===== config.mk =====
export PLATFORM = asap7
export DESIGN_NAME = ec_fp_jb_to_affine_flat
export DESIGN_NICKNAME = d
export VERILOG_FILES = /design/src/rtl/ec_fp_jb_to_affine_pkg.sv /design/src/rtl/ec_fp_jb_to_affine_if.sv /design/src/rtl/ec_fp_jb_to_affine_mreq.sv /design/src/rtl/ec_fp_jb_to_affine.sv /design/src/flat_wrapper.sv
export SDC_FILE = /design/constraint.sdc
export NUM_CORES = 1
export LEC_CHECK = 0
export BUFFER_PORTS_ARGS = -buffer_cell BUFx2_ASAP7_75t_R
export CAP_MARGIN = 20
export CORE_MARGIN = 1
export CORE_UTILIZATION = 35
export CORNER = WC
export DETAILED_ROUTE_END_ITERATION = 6
export GPL_ROUTABILITY_DRIVEN = 1
export GPL_TIMING_DRIVEN = 0
export HOLD_SLACK_MARGIN = 5.0
export PLACE_DENSITY_LB_ADDON = 0.1
export SLEW_MARGIN = 5
export SYNTH_ARGS = -nofsm -noshare
export SYNTH_HDL_FRONTEND = slang
export SYNTH_SLANG_ARGS = --single-unit

===== constraint.sdc =====
# times in ps, capacitances in fF
create_clock -name i_clk -period 530 [get_ports i_clk]
set_input_delay 26.5 -clock i_clk [delete_from_list [all_inputs] [get_ports i_clk]]
set_output_delay 26.5 -clock i_clk [all_outputs]
set_load 2 [all_outputs]

===== src/rtl/ec_fp_jb_to_affine_pkg.sv =====
// Shared EC types/constants for the Jacobian-to-affine stage.
// FSM encodings, control width and an elaboration-time MSB helper.
package ec_fp_jb_to_affine_pkg;

  localparam logic [1:0] ST_IDLE = 2'd0;
  localparam logic [1:0] ST_EXP  = 2'd1;
  localparam logic [1:0] ST_POST = 2'd2;
  localparam logic [1:0] ST_DONE = 2'd3;

  localparam int EC_CTL_BITS = 8;
  localparam int EC_MAX_BITS = 512;

  // Index of the highest set bit (0 for v==0).
  function automatic int ec_msb(
    input logic [EC_MAX_BITS-1:0] v
  );
    int m;
    m = 0;
    for (int i = 0; i < EC_MAX_BITS; i++)
      if (v[i]) m = i;
    return m;
  endfunction

endpackage


===== src/rtl/ec_fp_jb_to_affine_if.sv =====
// Stream bus shared by the EC stages and the mod-P multiplier.
// master drives val/sop/eop/err/mod/dat/ctl, slave drives rdy.
interface if_axi_stream #(
  parameter int DAT_BITS = 32,
  parameter int CTL_BITS = 8
);

  logic                val;
  logic                rdy;
  logic                sop;
  logic                eop;
  logic                err;
  logic                mod;
  logic [DAT_BITS-1:0] dat;
  logic [CTL_BITS-1:0] ctl;

  modport master (
    output val, sop, eop, err, mod, dat, ctl,
    input  rdy
  );

  modport slave (
    input  val, sop, eop, err, mod, dat, ctl,
    output rdy
  );

endinterface


===== src/rtl/ec_fp_jb_to_affine_mreq.sv =====
// Single-outstanding multiplier requester: holds a {b,a,tag} request
// until accepted, then returns the product with a tag-mismatch flag.
module ec_fp_jb_to_affine_mreq
  import ec_fp_jb_to_affine_pkg::*;
#(
  parameter int DAT_BITS = 16
) (
  input  logic                   i_clk,
  input  logic                   i_rst,
  input  logic                   i_go,
  input  logic [DAT_BITS-1:0]    i_a,
  input  logic [DAT_BITS-1:0]    i_b,
  input  logic [EC_CTL_BITS-1:0] i_tag,
  output logic                   o_done,
  output logic                   o_bad,
  output logic [DAT_BITS-1:0]    o_res,
  if_axi_stream.master           o_mult_if,
  if_axi_stream.slave            i_mult_if
);

  logic                   val_q, val_d;
  logic                   pend_q, pend_d;
  logic                   rdy_q;
  logic [2*DAT_BITS-1:0]  dat_q, dat_d;
  logic [EC_CTL_BITS-1:0] ctl_q, ctl_d;
  logic                   rsp_hs;
  logic                   unused_rsp;

  // Responses with nothing pending are drained and dropped.
  assign rsp_hs = i_mult_if.val && rdy_q && pend_q;

  always_comb begin
    val_d  = val_q;
    pend_d = pend_q;
    dat_d  = dat_q;
    ctl_d  = ctl_q;
    if (val_q && o_mult_if.rdy) begin
      val_d  = 1'b0;
      pend_d = 1'b1;
    end
    if (rsp_hs)
      pend_d = 1'b0;
    if (i_go) begin
      val_d = 1'b1;
      dat_d = {i_b, i_a};
      ctl_d = i_tag;
    end
  end

  always_ff @(posedge i_clk) begin
    if (i_rst) begin
      val_q  <= 1'b0;
      pend_q <= 1'b0;
      rdy_q  <= 1'b0;
      dat_q  <= '0;
      ctl_q  <= '0;
    end else begin
      val_q  <= val_d;
      pend_q <= pend_d;
      rdy_q  <= 1'b1;
      dat_q  <= dat_d;
      ctl_q  <= ctl_d;
    end
  end

  assign o_mult_if.val = val_q;
  assign o_mult_if.dat = dat_q;
  assign o_mult_if.ctl = ctl_q;
  assign o_mult_if.sop = 1'b1;
  assign o_mult_if.eop = 1'b1;
  assign o_mult_if.err = 1'b0;
  assign o_mult_if.mod = 1'b0;
  assign i_mult_if.rdy = rdy_q;

  assign o_done = rsp_hs;
  assign o_bad  = i_mult_if.ctl[EC_CTL_BITS-1:0] != ctl_q;
  assign o_res  = i_mult_if.dat[DAT_BITS-1:0];

  assign unused_rsp = ^{i_mult_if.sop, i_mult_if.eop,
                        i_mult_if.err, i_mult_if.mod,
                        i_mult_if.dat[2*DAT_BITS-1:DAT_BITS]};

endmodule


===== src/rtl/ec_fp_jb_to_affine.sv =====
// Jacobian (X,Y,Z) -> affine (X/Z^2, Y/Z^3) mod P, Z^-1 = Z^(P-2).
// i_p/o_p point bundles with val/rdy; o_mult_if/i_mult_if to mod-P mult.
module ec_fp_jb_to_affine
  import ec_fp_jb_to_affine_pkg::*;
#(
  parameter int                  DAT_BITS = 16,
  parameter logic [DAT_BITS-1:0] P        = DAT_BITS'(65521)
) (
  input  logic                  i_clk,
  input  logic                  i_rst,
  input  logic [3*DAT_BITS-1:0] i_p,
  input  logic                  i_val,
  output logic                  o_rdy,
  output logic [2*DAT_BITS-1:0] o_p,
  output logic                  o_inf,
  output logic                  o_val,
  input  logic                  i_rdy,
  output logic                  o_err,
  if_axi_stream.master          o_mult_if,
  if_axi_stream.slave           i_mult_if
);

  typedef struct packed {
    logic [DAT_BITS-1:0] x;
    logic [DAT_BITS-1:0] y;
    logic [DAT_BITS-1:0] z;
  } jb_point_t;

  typedef struct packed {
    logic [DAT_BITS-1:0] x;
    logic [DAT_BITS-1:0] y;
  } af_point_t;

  localparam logic [DAT_BITS-1:0] E = P - DAT_BITS'(2);
  localparam int EMSB = ec_msb(EC_MAX_BITS'(E));
  localparam int IW   = $clog2(DAT_BITS);
  localparam logic [IW-1:0] IDX0 =
    IW'((EMSB > 0) ? EMSB - 1 : 0);

  localparam logic [7:0] TAG_SQR = 8'd0;
  localparam logic [7:0] TAG_MUL = 8'd1;
  localparam logic [7:0] TAG_ZI2 = 8'd2;
  localparam logic [7:0] TAG_X   = 8'd3;
  localparam logic [7:0] TAG_ZI3 = 8'd4;
  localparam logic [7:0] TAG_Y   = 8'd5;

  jb_point_t           pin;
  af_point_t           pout;
  logic [1:0]          st_q, st_d;
  logic [DAT_BITS-1:0] x_q, x_d, y_q, y_d, z_q, z_d;
  logic [DAT_BITS-1:0] acc_q, acc_d;
  logic [DAT_BITS-1:0] zi2_q, zi2_d, zi3_q, zi3_d;
  logic [DAT_BITS-1:0] px_q, px_d, py_q, py_d;
  logic [IW-1:0]       idx_q, idx_d;
  logic [1:0]          step_q, step_d;
  logic                ph_q, ph_d;
  logic                wt_q, wt_d;
  logic                inf_q, inf_d;
  logic                val_q, val_d;
  logic                err_q, err_d;
  logic                rdy_q, rdy_d;
  logic                in_hs;
  logic                go;
  logic [DAT_BITS-1:0] op_a, op_b;
  logic [7:0]          op_tag;
  logic                m_done, m_bad;
  logic [DAT_BITS-1:0] m_res;

  assign pin   = i_p;
  assign in_hs = i_val && rdy_q;

  ec_fp_jb_to_affine_mreq #(
    .DAT_BITS (DAT_BITS)
  ) u_mreq (
    .i_clk     (i_clk),
    .i_rst     (i_rst),
    .i_go      (go),
    .i_a       (op_a),
    .i_b       (op_b),
    .i_tag     (op_tag),
    .o_done    (m_done),
    .o_bad     (m_bad),
    .o_res     (m_res),
    .o_mult_if (o_mult_if),
    .i_mult_if (i_mult_if)
  );

  // Operand select; ph_q picks the multiply half of an exponent bit.
  always_comb begin
    go     = 1'b0;
    op_a   = acc_q;
    op_b   = acc_q;
    op_tag = TAG_SQR;
    unique case (1'b1)
      st_q == ST_EXP: begin
        go = !wt_q;
        if (ph_q) begin
          op_b   = z_q;
          op_tag = TAG_MUL;
        end
      end
      st_q == ST_POST: begin
        go = !wt_q;
        unique case (step_q)
          2'd0: op_tag = TAG_ZI2;
          2'd1: begin
            op_a   = x_q;
            op_b   = zi2_q;
            op_tag = TAG_X;
          end
          2'd2: begin
            op_a   = zi2_q;
            op_tag = TAG_ZI3;
          end
          default: begin
            op_a   = y_q;
            op_b   = zi3_q;
            op_tag = TAG_Y;
          end
        endcase
      end
      default: ;
    endcase
  end

  always_comb begin
    st_d   = st_q;
    x_d    = x_q;
    y_d    = y_q;
    z_d    = z_q;
    acc_d  = acc_q;
    zi2_d  = zi2_q;
    zi3_d  = zi3_q;
    px_d   = px_q;
    py_d   = py_q;
    idx_d  = idx_q;
    step_d = step_q;
    ph_d   = ph_q;
    inf_d  = inf_q;
    val_d  = val_q;
    err_d  = err_q;
    rdy_d  = 1'b0;
    wt_d   = wt_q | go;
    unique case (1'b1)
      st_q == ST_IDLE: begin
        rdy_d = !in_hs;
        if (in_hs) begin
          x_d = pin.x;
          y_d = pin.y;
          z_d = pin.z;
          if (pin.z == '0) begin
            px_d  = '0;
            py_d  = '0;
            inf_d = 1'b1;
            val_d = 1'b1;
            st_d  = ST_DONE;
          end else begin
            acc_d  = pin.z;
            idx_d  = IDX0;
            ph_d   = 1'b0;
            step_d = '0;
            // E==1 (P==3): z is its own inverse.
            st_d   = (EMSB == 0) ? ST_POST : ST_EXP;
          end
        end
      end
      st_q == ST_EXP: begin
        if (m_done) begin
          wt_d = 1'b0;
          if (m_bad) begin
            err_d = 1'b1;
            val_d = 1'b1;
            st_d  = ST_DONE;
          end else begin
            acc_d = m_res;
            if (!ph_q && E[idx_q]) begin
              ph_d = 1'b1;
            end else begin
              ph_d = 1'b0;
              if (idx_q == '0) begin
                st_d   = ST_POST;
                step_d = '0;
              end else begin
                idx_d = idx_q - 1'b1;
              end
            end
          end
        end
      end
      st_q == ST_POST: begin
        if (m_done) begin
          wt_d = 1'b0;
          if (m_bad) begin
            err_d = 1'b1;
            val_d = 1'b1;
            st_d  = ST_DONE;
          end else begin
            step_d = step_q + 2'd1;
            unique case (step_q)
              2'd0: zi2_d = m_res;
              2'd1: px_d  = m_res;
              2'd2: zi3_d = m_res;
              default: begin
                py_d  = m_res;
                val_d = 1'b1;
                st_d  = ST_DONE;
              end
            endcase
          end
        end
      end
      default: begin
        if (i_rdy) begin
          val_d = 1'b0;
          inf_d = 1'b0;
          err_d = 1'b0;
          st_d  = ST_IDLE;
        end
      end
    endcase
  end

  always_ff @(posedge i_clk) begin
    if (i_rst) begin
      st_q   <= ST_IDLE;
      x_q    <= '0;
      y_q    <= '0;
      z_q    <= '0;
      acc_q  <= '0;
      zi2_q  <= '0;
      zi3_q  <= '0;
      px_q   <= '0;
      py_q   <= '0;
      idx_q  <= '0;
      step_q <= '0;
      ph_q   <= 1'b0;
      wt_q   <= 1'b0;
      inf_q  <= 1'b0;
      val_q  <= 1'b0;
      err_q  <= 1'b0;
      rdy_q  <= 1'b0;
    end else begin
      st_q   <= st_d;
      x_q    <= x_d;
      y_q    <= y_d;
      z_q    <= z_d;
      acc_q  <= acc_d;
      zi2_q  <= zi2_d;
      zi3_q  <= zi3_d;
      px_q   <= px_d;
      py_q   <= py_d;
      idx_q  <= idx_d;
      step_q <= step_d;
      ph_q   <= ph_d;
      wt_q   <= wt_d;
      inf_q  <= inf_d;
      val_q  <= val_d;
      err_q  <= err_d;
      rdy_q  <= rdy_d;
    end
  end

  assign pout.x = px_q;
  assign pout.y = py_q;
  assign o_p    = pout;
  assign o_inf  = inf_q;
  assign o_val  = val_q;
  assign o_err  = err_q;
  assign o_rdy  = rdy_q;

endmodule

===== src/flat_wrapper.sv =====
// flat-port wrapper written by rule: the top's interface ports become plain ports
module ec_fp_jb_to_affine_flat import ec_fp_jb_to_affine_pkg::*;
#(
  parameter int                  DAT_BITS = 16,
  parameter logic [DAT_BITS-1:0] P        = DAT_BITS'(65521)
)
  (i_clk, i_rst, i_p, i_val, o_rdy, o_p, o_inf, o_val, i_rdy, o_err, o_mult_if_val, o_mult_if_sop, o_mult_if_eop, o_mult_if_err, o_mult_if_mod, o_mult_if_dat, o_mult_if_ctl, o_mult_if_rdy, i_mult_if_val, i_mult_if_sop, i_mult_if_eop, i_mult_if_err, i_mult_if_mod, i_mult_if_dat, i_mult_if_ctl, i_mult_if_rdy);
  if_axi_stream #(.DAT_BITS(DAT_BITS)) o_mult_if_i ();
  if_axi_stream #(.DAT_BITS(DAT_BITS)) i_mult_if_i ();
  input  logic i_clk;
  input  logic i_rst;
  input  logic [3*DAT_BITS-1:0] i_p;
  input  logic i_val;
  output logic o_rdy;
  output logic [2*DAT_BITS-1:0] o_p;
  output logic o_inf;
  output logic o_val;
  input  logic i_rdy;
  output logic o_err;
  output wire logic [$bits(o_mult_if_i.val)-1:0] o_mult_if_val;
  output wire logic [$bits(o_mult_if_i.sop)-1:0] o_mult_if_sop;
  output wire logic [$bits(o_mult_if_i.eop)-1:0] o_mult_if_eop;
  output wire logic [$bits(o_mult_if_i.err)-1:0] o_mult_if_err;
  output wire logic [$bits(o_mult_if_i.mod)-1:0] o_mult_if_mod;
  output wire logic [$bits(o_mult_if_i.dat)-1:0] o_mult_if_dat;
  output wire logic [$bits(o_mult_if_i.ctl)-1:0] o_mult_if_ctl;
  input wire logic [$bits(o_mult_if_i.rdy)-1:0] o_mult_if_rdy;
  input wire logic [$bits(i_mult_if_i.val)-1:0] i_mult_if_val;
  input wire logic [$bits(i_mult_if_i.sop)-1:0] i_mult_if_sop;
  input wire logic [$bits(i_mult_if_i.eop)-1:0] i_mult_if_eop;
  input wire logic [$bits(i_mult_if_i.err)-1:0] i_mult_if_err;
  input wire logic [$bits(i_mult_if_i.mod)-1:0] i_mult_if_mod;
  input wire logic [$bits(i_mult_if_i.dat)-1:0] i_mult_if_dat;
  input wire logic [$bits(i_mult_if_i.ctl)-1:0] i_mult_if_ctl;
  output wire logic [$bits(i_mult_if_i.rdy)-1:0] i_mult_if_rdy;
  assign o_mult_if_val = o_mult_if_i.val;
  assign o_mult_if_sop = o_mult_if_i.sop;
  assign o_mult_if_eop = o_mult_if_i.eop;
  assign o_mult_if_err = o_mult_if_i.err;
  assign o_mult_if_mod = o_mult_if_i.mod;
  assign o_mult_if_dat = o_mult_if_i.dat;
  assign o_mult_if_ctl = o_mult_if_i.ctl;
  assign o_mult_if_i.rdy = o_mult_if_rdy;
  assign i_mult_if_i.val = i_mult_if_val;
  assign i_mult_if_i.sop = i_mult_if_sop;
  assign i_mult_if_i.eop = i_mult_if_eop;
  assign i_mult_if_i.err = i_mult_if_err;
  assign i_mult_if_i.mod = i_mult_if_mod;
  assign i_mult_if_i.dat = i_mult_if_dat;
  assign i_mult_if_i.ctl = i_mult_if_ctl;
  assign i_mult_if_rdy = i_mult_if_i.rdy;
  ec_fp_jb_to_affine #(.DAT_BITS(DAT_BITS), .P(P)) u_core (.i_clk(i_clk), .i_rst(i_rst), .i_p(i_p), .i_val(i_val), .o_rdy(o_rdy), .o_p(o_p), .o_inf(o_inf), .o_val(o_val), .i_rdy(i_rdy), .o_err(o_err), .o_mult_if(o_mult_if_i), .i_mult_if(i_mult_if_i));
endmodule

==> results_dict.tcl, run 1 <==
set metrics [dict create \
    layout-drive-gt1-share_pct 52.12 \
    power_density_nw_per_um2 7485 \
    hold_class "in2reg" \
    power_switching_uw 355.4 \
    ir_drop_v 0.001994 \
    ant_nets 0 \
    start_util_pct 35.42 \
    p_comb_share_pct 40.2 \
    core-area_um2 299.5 \
    gp_congestion 0.5855 \
    cp.required_ps 630 \
    hpwlAfterDp_mm 2.270 \
    grt_pass1_wl_mm 4.464 \
    finalCritPeriodShare_pct 98.23 \
    clk_latency_ps 127 \
    critPathLaunchType "flip-flop" \
    cp_max_fo 10 \
    grt_overflow_total 0 \
    criticalPathCategory "reg2reg" \
    rsz0062_at_grt "no" \
    ys_types 38 \
    ys_seq_area_share_pct 36.56 \
    worst_ep_arrival_time_ps 620 \
    cts_tree "built" \
    finalSetupViolCount 0 \
    grt_usage_pct 9.551 \
    numCtsBuffers 17 \
    p_int_uw 665.9 \
    fillers 1642 \
    setup_tns_ps 0 \
    vias 8811 \
    power_leakage_uw 1.914 \
    fin_hold_ws_ps 7.688 \
    min_period_ps 520.6 \
    ios 148 \
    cp-end-kind "flip-flop" \
    drt_iter0_drc 204 \
    clock_tree.buffer_depth 2 \
    syn_inst 843 \
    routedWlPerCell_um 2.357 \
    port_buffers 133 \
    synthesis.area_um2 106.1 \
    die_y_um 19.41 \
    firstDrtPassIters 4 \
    drc_errors 0 \
    fmax_mhz 1921 \
    drv_cap 0 \
    p_sw_share_pct 34.73 \
    die_x_um 19.41 \
    p_clk_share_pct 27.0 \
    drt-vias-per-instance 6.857 \
    slew_violations 0 \
    status "completed" \
    cts-root-buf "BUFx4" \
    routed_wl_mm 3.029 \
    relSlewSlack_pct 59.67 \
    htree_num_levels 4 \
    syn_avg_cell_area_um2 0.1258 \
    fin_worst_skew_ps 9.538 \
    yosysWarnings 1 \
    grt_max_degree 17 \
    tightestPinTransition_ps 129.1 \
    dieArea_um2 376.7 \
    diodes 0 \
    path_clk_slew_ps 24 \
    seqPwrFrac_pct 32.8 \
    area_growth_pct 28.86 \
    final_nets 1226 \
    finalHoldViolCount 0 \
    num_rows 64 \
    ys_ff_latch 133 \
    finalPower_uw 1023 \
    grt_pass1_vias 8067 \
    numClockSinks 133 \
]
sequential cells by signal (all words and copies together), names as in the netlist, 3 cells and up, named ones only:
name,cells
u_core.u_mreq.dat_q,16
u_core.y_q,16
u_core.u_mreq.o_mult_if.ctl,3
u_core.idx_q,4
u_core.py_q,16
u_core.x_q,16
u_core.acc_q,16
u_core.px_q,16
u_core.zi2_q,16
cells in the mapped netlist, drive strengths merged:
| master | n | area share, % |
|---|---|---|
| AND5 | 1 | 0.11 |
| NAND2 | 75 | 6.2 |
| OAI22 | 16 | 2.2 |
| OR2 | 19 | 1.6 |
| OR5 | 20 | 2.2 |
| OA211 | 65 | 7.1 |
| XNOR2 | 3 | 0.45 |
| XOR2 | 1 | 0.15 |
| NOR3 | 1 | 0.15 |
| AND3 | 10 | 0.82 |
| TIEHI | 1 | 0.041 |
| OR3 | 21 | 1.7 |
| AO222 | 1 | 0.16 |
| OA21 | 39 | 3.8 |
| AO22 | 3 | 0.37 |
| AOI221 | 3 | 0.58 |
| INV | 105 | 4.3 |
| DFFHQN | 133 | 37 |
| OA221 | 1 | 0.22 |
| AND2 | 24 | 2.0 |
| AO221 | 18 | 2.5 |
| AOI21 | 6 | 0.66 |
| NAND3 | 3 | 0.45 |
| NOR2 | 10 | 0.88 |
| AO21 | 30 | 2.5 |
| AND4 | 35 | 3.4 |
| BUF | 138 | 11 |
| OAI21 | 23 | 2.5 |
| AOI22 | 2 | 0.27 |
| AOI211 | 21 | 3.5 |
| TIELO | 1 | 0.041 |
| OA31 | 1 | 0.21 |
| OR4 | 13 | 1.3 |
placed cells by master (no fill, tap or decap), types with 6 or more instances in the layout:
master	netlist	routed
OAI22x1	16	16
OA211x2	65	65
BUFx6f	18	18
BUFx3	6	6
AND3x1	10	10
OR3x1	21	21
BUFx10	0	17
OAI21x1	23	23
TIELOx1	1	7
AND2x2	24	24
OR2x2	19	19
AND4x1	35	35
OA21x2	39	39
AO221x1	18	18
AO21x1	30	30
NAND2x1	74	73
AOI211x1	21	21
OR5x1	20	20
INVx1	105	104
OR4x1	13	13
NOR2x1	9	9
BUFx2	112	388
AOI21x1	6	6
DFFHQNx1	133	133
power by group through the flow:
stage | Sequential (uW) | Combinational, uW | Clock [uW]
CTS | 336 | 409 | 279
global placement | 345 | 393 | 0
detailed placement | 345 | 393 | 0
floorplan | 341 | 322 | 0
global route | 338 | 432 | 286
finish | 336 | 411 | 276
worst max-delay path, cell delays in order, from the launching register on:
cell      delay, ps
DFFHQNx1         94
XNOR2x2          64
OR4x1            91
AO222x2          98
BUFx6f           42
OR5x1            84
OAI21x1          17
what timing repair did:
action / CTS / global route
setup buffers: 1 / 5
gates resized for setup: 1 / 1
endpoints found under the setup margin: 44 / 30
hold buffers: 128 / 8
gates cloned: 0 / 0
endpoints found under the hold margin: 104 / 8
pin swaps: 0 / 2
final cells by class:
cell class	count	area (um^2)	area share (%)
Inverter	105	4.607	3.370
Sequential cell	133	38.78	28.37
Tie cell	9	0.3937	0.2880
Clock inverter	8	1.268	0.9279
Multi-Input combinational cell	465	50.84	37.19
Buffer	138	11.84	8.660
Timing Repair Buffer	275	20.05	14.67
Tap cell	128	3.732	2.730
Clock buffer	24	5.190	3.797
path summary, 6_finish.rpt:
check / startpoint / to / slack, ps / cells after the start
worst max-delay path: u_core.u_mreq.o_mult_if.ctl[0] / u_core.py_q[12] / 9 / 6
worst min-delay path: i_p[5] / u_core.acc_q[5] / 8 / 5
worst max register to register: u_core.u_mreq.o_mult_if.ctl[0] / u_core.py_q[12] / 9 / 6
worst min register to register: u_core.acc_q[8] / u_core.acc_q[8] / 86 / 1
stage by stage:
stage / utilization [%] / worst slack (ps) / cells / area, um^2
2_1_floorplan: - / 29.03 / 850 / 106.4
3_3_place_gp: 40.00 / -21.22 / 1111 / 119.8
3_5_place_dp: 40.00 / -19.67 / 1111 / 119.8
4_1_cts: 45.32 / 2.803 / 1272 / 135.7
5_1_grt: 45.64 / 0.1541 / 1285 / 136.7
6_report: 45.64 / 9.361 / 1285 / 136.7
metal layers:
metal	GRT usage [%]	wire length, um
M7	0	0
M6	0	0
M5	2.076	73
M4	2.684	207
M3	18.58	1434
M2	23.07	1313
cell families (layout without fill, tap and decap cells):
kind of cell | Yosys count | in the layout | synth area share [%]
buf+inv | 243 | 550 | 15.49
simple gates | 232 | 232 | 20.75
compound gates | 229 | 229 | 26.51
flops | 133 | 133 | 36.56
xor+xnor | 4 | 4 | 0.6047
other cells | 2 | 9 | 0.08246
Note: power is estimated with default switching activity, not from simulation.
==> run 2, diff against run 1 <==
==> constraint.sdc (replaced) <==
# times in ps, capacitances in fF
create_clock -name i_clk -period 620 [get_ports i_clk]
set_input_delay 124 -clock i_clk [delete_from_list [all_inputs] [get_ports i_clk]]
set_output_delay 124 -clock i_clk [all_outputs]
set_load 2 [all_outputs]
==> run 2 against run 1 <==
Against the previous run:
- cell count shrank 11%
- flip-flop and latch count is the same
- routed wire length shrank 4.6%
- final area shrank 7.6%
- non-clock buffer count shrank 142
- combinational power shrank 18%
- via count shrank 7.8%
- critical path type unchanged
- largest power group unchanged
==> results_dict.tcl, run 2 (synthesis gave the netlist of run 1 again) <==
set metrics [dict create \
    worst_ep_arrival_time_ps 676 \
    finalCritPeriodShare_pct 89.95 \
    reg2reg_depth 7 \
    critPathLaunchType "flip-flop" \
    cts-root-buf "BUFx4" \
    htree_num_levels 4 \
    fin_util_pct 42.16 \
    grt_max_degree 17 \
    slew_violations 0 \
    finalHoldViolCount 0 \
    hold_depth 3 \
    hold_class "in2reg" \
    fillers 1624 \
    setup_tns_ps 0 \
    diodes 0 \
    seqPwrFrac_pct 33.4 \
    routedWlPerCell_um 2.528 \
    crit_family "buffers and inverters" \
    num_rows 64 \
    drt_iter0_drc 219 \
    cp-end-kind "flip-flop" \
    final_area_um2 126.3 \
    ir_drop_v 0.001686 \
    routed_wl_mm 2.889 \
    slowest_stage "NAND2x1" \
    power_switching_uw 299.9 \
    rsz0062_at_grt "no" \
    drt-vias-per-instance 7.108 \
    cp_max_fo 10 \
    tightestPinTransition_ps 189.7 \
    criticalPathCategory "reg2reg" \
    cpPeakStageDelay_ps 119 \
    p_clk_share_pct 27.4 \
    m4_length_um 205 \
    grt_usage_pct 9.166 \
    die_y_um 19.41 \
    path_clk_slew_ps 24 \
    place_area_um2 119.8 \
    crit_start "u_core.step_q[0]" \
    drv_cap 0 \
    fmax_mhz 1793 \
    area_growth_pct 19.03 \
    regArea_um2 38.78 \
    power_leakage_uw 1.775 \
    status "completed" \
    relSlewSlack_pct 40.72 \
    ant_nets 0 \
    vias 8124 \
    final_nets 1084 \
    p_int_uw 559.3 \
    firstDrtPassIters 4 \
    start_util_pct 35.42 \
    cts_tree "built" \
    postCtsHoldBufs 0 \
    grt_pass1_vias 7487 \
    min_period_ps 557.7 \
    layout-drive-gt1-share_pct 45.22 \
    grt_overflow_total 0 \
    grt_pass1_wl_mm 4.245 \
    finalSetupViolCount 0 \
    port_buffers 133 \
    die_x_um 19.41 \
    clock_tree.buffer_depth 2 \
    dieArea_um2 376.7 \
    mostFrequentLayoutCells "BUFx2, DFFHQNx1, INVx1, NAND2x1, OA211x2" \
    min_from "o_mult_if_rdy" \
    rr_startpoint "u_core.step_q[0]" \
    core-area_um2 299.5 \
    power_density_nw_per_um2 6818 \
    p_sw_share_pct 34.83 \
    finalPower_uw 860.9 \
    fin_worst_skew_ps 9.411 \
    cp.required_ps 738 \
    hpwlAfterDp_mm 2.270 \
    gp_congestion 0.5855 \
    postCtsResizedCells 0 \
    ios 148 \
    fin_hold_ws_ps 44.34 \
    drc_errors 0 \
    cts_setup_buffers 0 \
    numCtsBuffers 17 \
    worstPathCellList "INVx1 > NAND2x1 > BUFx3 > OAI22x1 > AO221x1 > OA211x2 > BUFx2" \
    multi_input_area_um2 50.78 \
    critical_path_depth 7 \
    path_buf_inv 3 \
    numClockSinks 133 \
    wl_m2_mm 1.264 \
    layout_commonest_cell "BUFx2" \
    m3WireLength_mm 1.348 \
    clk_latency_ps 127 \
    p_comb_share_pct 39.2 \
]
## run 2: layout make-up
class	count	area share (%)
repair buffers	133	7.678
plain buffers	138	9.375
clock buffers	24	4.110
tie cells	9	0.3117
multi-input cells	465	40.21
well taps	128	2.956
flip-flops and latches	133	30.71
clock inverters	8	1.005
inverters	105	3.637
## run 2: worst paths after layout
kind	end	slack [ps]
setup / recovery	u_core.u_mreq.dat_q[10]	62
hold reg to reg	u_core.acc_q[8]	86
setup reg to reg	u_core.u_mreq.dat_q[10]	62
hold / removal	u_core.u_mreq.o_mult_if.val	44
## run 2: power groups by stage
stage                     clock network [uW]  logic, uW  registers, uW
final                                    236        337            288
after global routing                     245        355            290
after CTS                                238        338            288
after detailed placement                   0        336            295
after global placement                     0        336            295
after floorplan                            0        275            292
## run 2: worst min-delay path, cell delays in order
cell and delay [ps]:
BUFx2 21, NOR2x1 13, OA21x2 34
## run 2: through the flow
step	setup WS, ps	instances
6_report	62.31	1143
4_1_cts	67.27	1143
3_3_place_gp	32.37	1111
3_5_place_dp	30.36	1111
2_1_floorplan	80.54	850
5_1_grt	42.40	1143
## run 2: metal layers
| metal | track usage, % | part of all wire [%] | vias up |
|---|---|---|---|
| M7 | 0 | 0 | - |
| M6 | 0 | 0 | 0 |
| M5 | 2.055 | 2.4 | 0 |
| M4 | 2.900 | 7.1 | 91 |
| M3 | 17.51 | 47 | 418 |
| M2 | 22.17 | 44 | 4433 |
| M1 | - | - | 3182 |
==> run 3, diff against run 2 <==
--- a/config.mk
+++ b/config.mk
@@ -5,7 +5,8 @@
 export SDC_FILE = /design/constraint.sdc
 export NUM_CORES = 1
 export LEC_CHECK = 0
-export BUFFER_PORTS_ARGS = -buffer_cell BUFx2_ASAP7_75t_R
+export ABC_AREA = 1
+export BUFFER_PORTS_ARGS = -buffer_cell BUFx3_ASAP7_75t_R
 export CAP_MARGIN = 20
 export CORE_MARGIN = 1
 export CORE_UTILIZATION = 35
==> run 3 against run 2 <==
Against the previous run:
- flip-flop and latch count is the same
- count of clock-buffer cells in the layout grew 6
- core utilization grew 0.78 points
- cell count grew 3.5%
- first-iteration DRC count shrank 52%
- area after synthesis grew 1.7%
- die area grew 1.6%
==> results_dict.tcl, run 3 <==
set metrics [dict create \
    relSlewSlack_pct 60.30 \
    crit_family "buffers and inverters" \
    ios 148 \
    final_nets 1125 \
    clk_latency_ps 127 \
    clock_tree.buffer_depth 2 \
    ys_ff_latch 133 \
    numClockSinks 133 \
    m3WireLength_mm 1.222 \
    layout_commonest_cell "INVx1" \
    hold_class "in2reg" \
    rr_startpoint "u_core.st_q[0]" \
    mostFrequentLayoutCells "INVx1, BUFx3, DFFHQNx1, OA21x2, NOR2x1" \
    drv_cap 0 \
    reg2reg_depth 10 \
    synth_top_flop_cell "DFFHQNx1" \
    synthArstFlopShare_pct 0 \
    finalCritPeriodShare_pct 76.80 \
    grt_max_degree 17 \
    synth_top_cell_by_area "DFFHQNx1" \
    postCtsHoldBufs 0 \
    worst_ep_arrival_time_ps 572 \
    timing.rr.end "u_core.ph_q" \
    diodes 0 \
    routed_wl_mm 2.692 \
    drt_iter0_drc 105 \
    path_clk_slew_ps 23 \
    die_y_um 19.56 \
    m4_length_um 158 \
    finalPower_uw 1046 \
    num_rows 64 \
    status "completed" \
    finalSetupViolCount 0 \
    rsz0062_at_grt "no" \
    slew_violations 0 \
    drc_errors 0 \
    yosysTopAreaCellShare_pct 35.93 \
    p_int_uw 677.1 \
    fin_util_pct 42.94 \
    min_to "u_core.x_q[3]" \
    grt_overflow_total 0 \
    p_comb_share_pct 45.5 \
    power_leakage_uw 1.754 \
    wl_m2_mm 1.220 \
    fin_worst_skew_ps 8.424 \
    cts-root-buf "BUFx4" \
    htree_num_levels 4 \
    firstDrtPassIters 3 \
    layout-drive-gt1-share_pct 40.66 \
    path_buf_inv 4 \
    syn_avg_cell_area_um2 0.1221 \
    gp_congestion 0.5423 \
    finalHoldViolCount 0 \
    hold_depth 2 \
    grt_pass1_wl_mm 3.983 \
    ys_top_cells_by_count "INVx1, DFFHQNx1, OA21x2" \
    min_from "i_p[35]" \
    seqPwrFrac_pct 31.5 \
    ff2ff_setup_slack_ps 144 \
    ys_seq_area_share_pct 35.93 \
    ir_drop_v 0.002245 \
    yosysWarnings 1 \
    syn_inst 884 \
    postCtsResizedCells 0 \
    area_growth_pct 20.27 \
    numCtsBuffers 17 \
    grt_pass1_vias 6921 \
    start_util_pct 35.70 \
    power_switching_uw 367.5 \
    power_density_nw_per_um2 8060 \
    synthesis.area_um2 107.9 \
    drt-vias-per-instance 6.442 \
    fmax_mhz 2100 \
    p_clk_share_pct 23.1 \
    cp-end-kind "flip-flop" \
    cts_setup_buffers 0 \
    slowest_stage "DFFHQNx1" \
    cp_max_fo 10 \
    die_x_um 19.56 \
    cts_tree "built" \
    core-area_um2 302.3 \
    ant_nets 0 \
    tightestPinTransition_ps 127.0 \
    hpwlAfterDp_mm 2.130 \
    grt_usage_pct 8.596 \
    criticalPathCategory "reg2reg" \
    vias 7621 \
    routedWlPerCell_um 2.276 \
    synth_most_common_cell "INVx1" \
    min_period_ps 476.2 \
    synth.area.top_cells "DFFHQNx1, OA21x2, INVx1, NOR2x1, AND2x2" \
    cp_common_cell "INVx2" \
    setup_tns_ps 0 \
    cpPeakStageDelay_ps 120 \
    worstPathCellList "INVx2 > NAND2x2 > INVx2 > OAI21x1 > NAND3x1 > AO21x1 > BUFx4f > BUFx6f > NAND2x1 > AOI21x1" \
    port_buffers 133 \
    p_sw_share_pct 35.12 \
    ys_types 37 \
    cp.required_ps 716 \
    dieArea_um2 382.6 \
    critPathLaunchType "flip-flop" \
]
==> run 3: cell families (layout without fill, tap and decap cells) <==
family,count (synthesis),in the layout,synth area share (%)
other,2,9,0.08105
AO/OA/AOI/OAI,249,249,26.19
AND/OR/NAND/NOR,275,275,25.58
buffers and inverters,220,384,11.47
flip-flops,133,133,35.93
XOR/XNOR,5,5,0.7429
==> run 3: metal layers <==
layer / global-route usage [%] / vias to the layer above / share of wire, %
M7: 0 / - / 0
M6: 0 / 0 / 0
M5: 2.319 / 0 / 3.3
M4: 2.688 / 87 / 5.9
M3: 15.95 / 294 / 45
M2: 21.12 / 4112 / 45
M1: - / 3128 / -
==> run 3: worst max path at each step <==
stage	slack (ps)	startpoint	end	cells past startpoint
3_5_place_dp	116	i_mult_if_ctl[2]	u_core.px_q[9]	11
6_report	144	u_core.st_q[0]	u_core.ph_q	10
2_1_floorplan	168	i_mult_if_ctl[0]	u_core.py_q[11]	10
3_3_place_gp	116	i_mult_if_ctl[0]	u_core.px_q[10]	11
5_1_grt	122	u_core.step_q[1]	u_core.py_q[9]	8
4_1_cts	146	u_core.st_q[0]	u_core.ph_q	10
==> run 3: cell type report <==
cell class                 count  area [um^2]
buffer                        64        5.424
clock buffer                  30        6.109
clock inverter                 1       0.1021
fill                        1641        172.5
inverter                     156        6.955
multi-input combinational    529        56.69
sequential                   133        38.78
tap                          128        3.732
tie                            9       0.3937
timing repair buffer         133        11.63
==> run 3: power groups by stage <==
| stage | clock network (uW) | registers, uW | logic (uW) |
|---|---|---|---|
| floorplan | 0 | 331 | 388 |
| global placement | 0 | 337 | 477 |
| detailed placement | 0 | 337 | 477 |
| CTS | 244 | 330 | 479 |
| global route | 251 | 333 | 499 |
| finish | 241 | 329 | 476 |
==> run 3: through the flow <==
step	instance area, um^2	setup slack [ps]	instances	hold WS (ps)
final	129.8	143.8	1183	32.37
after global routing	129.8	122.2	1183	23.55
after CTS	129.8	145.6	1183	29.42
after detailed placement	123.6	116.2	1152	79.46
after global placement	123.6	115.6	1152	77.97
after floorplan	108.2	167.6	891	75.56
